===== src/rtl/output_arbiter_5.sv =====
// Round-robin output-port arbiter for the 5-port router crossbar, one instance per output.
// Define OUTPUT_ARB_LOCK_EN for packet-level (wormhole) locking; undefined gives flit-level arbitration.
module output_arbiter_5 #(
  parameter int PTR_INIT = 0
) (
  input  logic       clk,
  input  logic       rstn,
  input  logic [4:0] req,
  input  logic [4:0] tail,
  input  logic       out_ready,
  output logic [4:0] grant,
  output logic [2:0] grant_idx,
  output logic       grant_valid,
  output logic       xfer,
  output logic       locked
);

  // An out-of-range start pointer falls back to port 0 so ptr never leaves 0..4.
  localparam logic [2:0] PTR_RST = (PTR_INIT >= 0 && PTR_INIT <= 4) ? 3'(PTR_INIT) : 3'd0;

  function automatic logic [2:0] next_port(input logic [2:0] idx);
    next_port = (idx >= 3'd4) ? 3'd0 : idx + 3'd1;
  endfunction

  function automatic logic [4:0] onehot(input logic [2:0] idx);
    onehot = 5'b00001 << idx;
  endfunction

  // Returns {hit, index} of the first requester at or after p, wrapping modulo 5.
  function automatic logic [3:0] rr_pick(input logic [4:0] r, input logic [2:0] p);
    logic [2:0] i;
    logic       hit;
    rr_pick = 4'd0;
    i       = p;
    hit     = 1'b0;
    for (int k = 0; k < 5; k++) begin
      if (!hit && r[i]) begin
        hit     = 1'b1;
        rr_pick = {1'b1, i};
      end
      i = next_port(i);
    end
  endfunction

  logic [2:0] ptr;
  logic [2:0] ptr_nxt;
  logic [3:0] pick;
  logic [2:0] sel_idx;
  logic       sel_vld;

  assign pick        = rr_pick(req, ptr);
  assign grant       = sel_vld ? onehot(sel_idx) : 5'd0;
  assign grant_idx   = sel_vld ? sel_idx : 3'd0;
  assign grant_valid = sel_vld;
  assign xfer        = sel_vld & out_ready;

`ifdef OUTPUT_ARB_LOCK_EN

  typedef enum logic {IDLE = 1'b0, LOCKED = 1'b1} mode_t;

  mode_t      mode;
  mode_t      mode_nxt;
  logic [2:0] owner;
  logic [2:0] owner_nxt;

  always_ff @(posedge clk or negedge rstn) begin
    if (!rstn) begin
      mode  <= IDLE;
      ptr   <= PTR_RST;
      owner <= 3'd0;
    end else begin
      mode  <= mode_nxt;
      ptr   <= ptr_nxt;
      owner <= owner_nxt;
    end
  end

  always_comb begin
    mode_nxt  = mode;
    ptr_nxt   = ptr;
    owner_nxt = owner;
    case (mode)
      IDLE: begin
        if (xfer) begin
          if (tail[pick[2:0]]) begin
            ptr_nxt = next_port(pick[2:0]);
          end else begin
            mode_nxt  = LOCKED;
            owner_nxt = pick[2:0];
          end
        end
      end
      LOCKED: begin
        if (xfer && tail[owner]) begin
          mode_nxt = IDLE;
          ptr_nxt  = next_port(owner);
        end
      end
      default: mode_nxt = IDLE;
    endcase
  end

  // While locked, only the owner can be granted; a dropped owner request is a bubble.
  always_comb begin
    sel_idx = pick[2:0];
    sel_vld = pick[3];
    if (mode == LOCKED) begin
      sel_idx = owner;
      sel_vld = req[owner];
    end
  end

  assign locked = (mode == LOCKED);

`else

  logic unused_tail;

  always_ff @(posedge clk or negedge rstn) begin
    if (!rstn) begin
      ptr <= PTR_RST;
    end else begin
      ptr <= ptr_nxt;
    end
  end

  // Every transferred flit rotates priority past the winner.
  always_comb begin
    ptr_nxt = ptr;
    if (xfer) begin
      ptr_nxt = next_port(pick[2:0]);
    end
  end

  always_comb begin
    sel_idx = pick[2:0];
    sel_vld = pick[3];
  end

  assign locked      = 1'b0;
  assign unused_tail = ^tail;

`endif

endmodule


===== config.mk =====
export PLATFORM = ihp-sg13g2
export DESIGN_NAME = output_arbiter_5
export DESIGN_NICKNAME = d
export VERILOG_FILES = /design/src/rtl/output_arbiter_5.sv
export SDC_FILE = /design/constraint.sdc
export NUM_CORES = 1
export LEC_CHECK = 0
export ABC_AREA = 1
export BUFFER_PORTS_ARGS = -buffer_cell sg13g2_buf_4
export CORE_AREA = 20 20 87 90
export CTS_CLUSTER_DIAMETER = 50
export DETAILED_ROUTE_END_ITERATION = 16
export DIE_AREA = 0 0 107 110
export SYNTH_ARGS = -nofsm -noshare
export SYNTH_HDL_FRONTEND = slang
export SYNTH_SLANG_ARGS = --single-unit

===== constraint.sdc =====
create_clock -name clk -period 3.3 [get_ports clk]
set_input_delay 0.165 -clock clk [delete_from_list [all_inputs] [get_ports clk]]
set_output_delay 0.165 -clock clk [all_outputs]
set_load 0.05 [all_outputs]

==> results of run 1 <==
==> metrics by stage <==
stage                     std cells  utilization [%]  hold WS [ns]  worst slack, ns  instance area (sq um)
after floorplan                 164                -        0.2620            1.470                   1593
after global placement          180            40.58        0.2985            1.322                   1740
after detailed placement        180            40.58        0.2999            1.269                   1740
after CTS                       184            41.35        0.2094            1.104                   1773
after global routing            184            41.35        0.2018           0.9200                   1773
final                           184            41.35        0.2109            1.119                   1773
==> critical path, cell delays in order (launching register included) <==
cell      delay [ns]
dfrbpq_1        0.18
buf_1           0.24
nand2_1         0.18
o21ai_1         0.12
nor2_1          0.06
nor2b_1         0.14
a21oi_2         0.07
buf_1           0.13
nand2_1         0.08
nor2_1          0.05
nor2_1          0.06
nand2_1         0.06
nor2_1          0.14
nand2_1         0.11
nor3_1          0.10
buf_4           0.16
==> per-layer routing <==
metal	up-vias	part of all wire (%)
Metal1	545	-
Metal2	430	57
Metal3	32	38
Metal4	0	4.7
Metal5	-	0
==> final cells by class <==
cell class	count	area, sq um	area share [%]
Clock inverter	1	5.443	0.3071
Multi-Input combinational cell	129	1132	63.87
Inverter	26	177.8	10.03
Clock buffer	3	27.22	1.535
Tie cell	1	7.258	0.4094
Sequential cell	3	147.0	8.291
Timing Repair Buffer	21	275.8	15.56
==> path summary, 6_finish.rpt <==
kind / from / endpoint / slack [ns] / cells past startpoint
max: ptr[0] / grant[0] / 1.12 / 15
min reg2reg: ptr[0] / ptr[0] / 0.31 / 2
min in group clk: out_ready / ptr[1] / 0.28 / 4
max in group asynchronous: rstn / ptr[1] / 3.07 / 1
max reg2reg: ptr[0] / ptr[1] / 1.44 / 15
min: rstn / ptr[2] / 0.21 / 1
==> synth_stat cells, drive strengths merged <==
cell type and number:
nand2 54, nor3 6, dfrbpq 3, a21oi 7, nor2b 7, nand4 4, nand3b 1, nand2b 4
tielo 1, nor2 27, buf 5, nand3 12, o21ai 7, inv 26
==> cells in the final DEF (no fill, tap or decap) <==
cell type	synthesis	routed
a21oi_1	6	6
a21oi_2	1	1
buf_1	2	4
buf_2	0	3
buf_4	0	17
dfrbpq_1	3	3
inv_1	20	21
inv_2	3	3
inv_4	1	1
inv_8	2	2
nand2_1	41	41
nand2_2	13	13
nand2b_1	3	3
nand2b_2	1	1
nand3_1	12	12
nand3b_1	1	1
nand4_1	4	4
nor2_1	20	20
nor2_2	7	7
nor2b_1	7	7
nor3_1	4	4
nor3_2	2	2
o21ai_1	7	7
tielo	1	1
==> cells by family after synthesis <==
logic type | count (synthesis)
buffers and inverters | 31
DFF | 3
AOI/OAI and AO/OA | 14
other | 1
and+or+nand+nor | 115
==> out/metrics.yaml, run 1 <==
run_status:
  status: "complete, no violations"
hold_path:
  hold_class: "input pin to asynchronous set/reset pin"
route:
  num_vias: 1007
  wl_metal4_um: 163
  drcViolationCount: 0
  drtIter0Drc: 62
  route.metal3.wl_um: 1312
  wirelength_um: 3447
  vias_per_cell: 5.473
  drt.antenna.violating_nets: 0
  drt-pass1-iter-count: 4
  wl_metal2_um: 1970
  wl_per_cell_um: 18.73
timing:
  min_period_over_period_pct: 66.10
  drv_fanout: 0
  final_max_slew_viol_count: 0
  hold_viol_final: 0
  worst_pin_slew_ns: 0.2636
  fin_skew_ns: 0.001361
  grt_setup_unrepaired: "false"
  slew_headroom_pct: 89.49
  setup_violations: 0
  timing.fmax_ghz: 0.4584
  period_needed_ns: 2.181
  timing.setup.tns_ns: 0
synth:
  syn_area_sq_um: 1593
  synthTopCellsByArea: "nand2_1 (19%), dfrbpq_1 (9.2%), nor2_1 (9.1%)"
  synthMuxAreaShare_pct: 0
  ys_ff_latch: 3
  syn_nets: 177
  yosys.area.top_type: "nand2_1"
  synth-seq-area-share_pct: 9.226
  synthCells: 164
  ys_types: 24
  synth.avg_cell_area_sq_um: 9.714
  synth_comb_area_leader: "simple AND/OR/NAND/NOR gates"
  synth_compound_area_share_pct: 8.314
  yosys.area_share.simple_pct: 62.76
  synthXorXnorAreaFrac_pct: 0
  synth_warnings: 1
  netlist.area_leader.share_pct: 18.68
placed_design:
  gp_congestion: 0.4635
  dpl.hpwl_um: 2967
  port_buffers: 17
global_route:
  grt.total_usage_pct: 4.422
  gr-total-overflow: 0
  grt_util_metal2_pct: 12.68
  grt_pass1_wl_um: 6026
  grt_start_max_net_pins: 9
  grt_pass1_vias: 1032
  grt.busiest_layer: "Metal2"
  grt_antenna_before_repair: 0
  grtUsagemetal4_pct: 0
  use_metal3_pct: 5.732
clock_network:
  clkLatencyLatePin_ns: 0.13
  cts_tree: "built"
  post_cts_resize_count: 0
  cts-root-buf: "buf_2"
  htree_levels: 1
  clkTransAtPathRegs_ns: 0.03
  clock_sinks: 3
  clockBufferDepth: 2
  cts-buffers-inserted: 3
  cts-hold-fix-buffers: 0
  cts_setup_buffers: 0
critical_path:
  crit_required_ns: 3.13
  crit_arrival_ns: 2.02
  crit_path_max_fanout: 8
  end_kind: "output pin"
  critPathLaunchType: "register"
  critPathKind: "register to output pin"
die:
  start_util_pct: 37.16
  num_rows: 17
  dieArea_sq_um: 11770
  die_h_um: 110
  nWellTaps: 0
  die_w_um: 107
  core-area_sq_um: 4287
  ios: 24
cells_and_area:
  largest_register_ff_count: 3
  drive_above_1_share_pct: 27.17
  areaGrowthSynthToFinish_pct: 11.28
  reg_top3: "ptr (3)"
  regMostFlops: "ptr"
  antenna_cells: 0
  nets: 198
  nFillCells: 306
flow_run:
  maxCapViolCount: 0
Power of run 1 is not shown: default switching activity piles up to over one toggle a cycle in this logic, so the estimate is an artifact.
==> run 2: changes to the inputs <==
==> constraint.sdc (replaced) <==
create_clock -name clk -period 2.12 [get_ports clk]
set_input_delay 0.106 -clock clk [delete_from_list [all_inputs] [get_ports clk]]
set_output_delay 0.106 -clock clk [all_outputs]
set_load 0.05 [all_outputs]
==> out/metrics.yaml, run 2 (synthesis gave the netlist of run 1 again) <==
global_route:
  grt.total_usage_pct: 4.288  # -0.13 points
  grt_start_max_net_pins: 9  # unchanged
  gr-total-overflow: 0  # unchanged
  grt_antenna_before_repair: 0  # unchanged
  grt_pass1_wl_um: 5904  # -2.0%
  grt_pass1_vias: 1048  # +1.6%
hold_path:
  hold_class: "input pin to asynchronous set/reset pin"
critical_path:
  crit_arrival_ns: 1.82  # -0.20 ns
  crit_required_ns: 2.01  # -1.12 ns
  crit_path_max_fanout: 7  # -1
  critPathKind: "register to output pin"
  critPathLaunchType: "register"
  end_kind: "output pin"
cells_and_area:
  drive_above_1_share_pct: 28.26  # +1.1 points
  final_cell_mix: "nand2_1 (41), inv_1 (21), nor2_1 (20)"
  largest_register_ff_count: 3  # unchanged
  reg_top3: "ptr (3)"
  regMostFlops: "ptr"
  antenna_cells: 0  # unchanged
  nets: 198  # unchanged
  nFillCells: 291  # -4.9%
  layout_commonest_cell: "nand2_1"
  areaGrowthSynthToFinish_pct: 11.50
  final_core_util_pct: 41.43  # +0.085 points
  final_cells: 184  # unchanged
die:
  core-area_sq_um: 4287  # unchanged
  dieArea_sq_um: 11770  # unchanged
  ios: 24  # unchanged
  num_rows: 17  # unchanged
  die_w_um: 107  # unchanged
  die_h_um: 110  # unchanged
  nWellTaps: 0  # unchanged
  start_util_pct: 37.16  # unchanged
route:
  wirelength_um: 3350  # -2.8%
  route.metal3.wl_um: 1299  # -0.99%
  vias_per_cell: 5.408  # -1.2%
  drcViolationCount: 0  # unchanged
  wl_per_cell_um: 18.21  # -2.8%
  drt.antenna.violating_nets: 0  # unchanged
  wl_metal2_um: 1958  # -0.61%
  num_vias: 995  # -1.2%
  drtIter0Drc: 45  # -27%
  wl_metal4_um: 92  # -44%
  drt-pass1-iter-count: 4  # unchanged
placed_design:
  dp.cells: 180  # unchanged
  port_buffers: 17  # unchanged
  dpl.hpwl_um: 2909  # -2.0%
  gp_congestion: 0.4635  # unchanged
timing:
  timing.setup.tns_ns: 0  # unchanged
  setup_violations: 0  # unchanged
  fin_skew_ns: 0.002773  # +0.001412 ns
  timing.fmax_ghz: 0.5198
  min_period_over_period_pct: 90.74
  worst_pin_slew_ns: 0.2495  # -0.01415 ns
  hold_viol_final: 0  # unchanged
  drv_fanout: 0  # unchanged
  period_needed_ns: 1.924
  hold_ws_ns: 0.1494  # -0.06156 ns
  final_max_slew_viol_count: 0  # unchanged
  slew_headroom_pct: 90.05  # +0.56 points
  grt_setup_unrepaired: "false"
clock_network:
  clockBufferDepth: 2  # unchanged
  htree_levels: 1  # unchanged
  cts-root-buf: "buf_2"
  clock_sinks: 3  # unchanged
  clkLatencyLatePin_ns: 0.14  # about the same
  cts_tree: "built"
  cts-buffers-inserted: 3  # unchanged
  cts_setup_buffers: 0  # unchanged
  clkTransAtPathRegs_ns: 0.03  # about the same
flow_run:
  maxCapViolCount: 0  # unchanged
run_status:
  status: "complete, no violations"
-- run 2: cell count changes in the layout (fill, tap and decap cells not counted) --
cell      before  now
dfrbpq_2       0    2
dfrbpq_1       3    1
-- run 2: routing by layer --
metal | vias to the layer above | GRT usage [%] | part of all wire (%)
Metal5 | - | 0 | 0
Metal4 | 0 | 0 | 2.7
Metal3 | 22 | 5.987 | 39
Metal2 | 429 | 11.76 | 58
Metal1 | 544 | - | -
-- run 2: worst max-delay path: stages, from the launching register on --
cell	delay, ns
dfrbpq_2	0.23
buf_1	0.12
inv_2	0.04
nand2_1	0.11
o21ai_1	0.12
nor2_1	0.06
nor2b_1	0.14
a21oi_2	0.09
buf_1	0.12
nand4_1	0.06
nand2_1	0.06
nor2_1	0.14
nand2_1	0.11
nor3_1	0.11
buf_4	0.16
-- run 2: area by class of cell --
class	instances	area, sq um	share of cell area, %
flip-flops and latches	3	150.6	8.478
clock buffers	3	27.22	1.532
repair buffers	21	275.8	15.53
inverters	26	177.8	10.01
clock inverters	1	5.443	0.3064
tie cells	1	7.258	0.4086
multi-input cells	129	1132	63.74
-- run 2: metrics by stage --
stage / setup WS [ns] / area (sq um)
finish: 0.1962 / 1776
global route: 0.004658 / 1776
CTS: 0.1481 / 1773
detailed placement: 0.3003 / 1740
global placement: 0.3261 / 1740
floorplan: 0.3490 / 1593
-- run 2: final timing paths --
path | from | endpoint | slack, ns | depth (start not counted)
max in group asynchronous | rstn | ptr[2] | 1.95 | 1
hold / removal | rstn | ptr[1] | 0.15 | 1
setup reg to reg | ptr[0] | ptr[1] | 0.44 | 15
min in group clk | out_ready | ptr[2] | 0.22 | 5
setup / recovery | ptr[1] | grant[0] | 0.20 | 14
hold reg to reg | ptr[1] | ptr[1] | 0.37 | 2
-- run 2: what timing repair did --
action                                  4_1_cts  5_1_grt
hold buffers                                  0        0
resized for setup                             0        2
endpoints found under the setup margin        0        1
Power of run 2 is left out for the same reason.
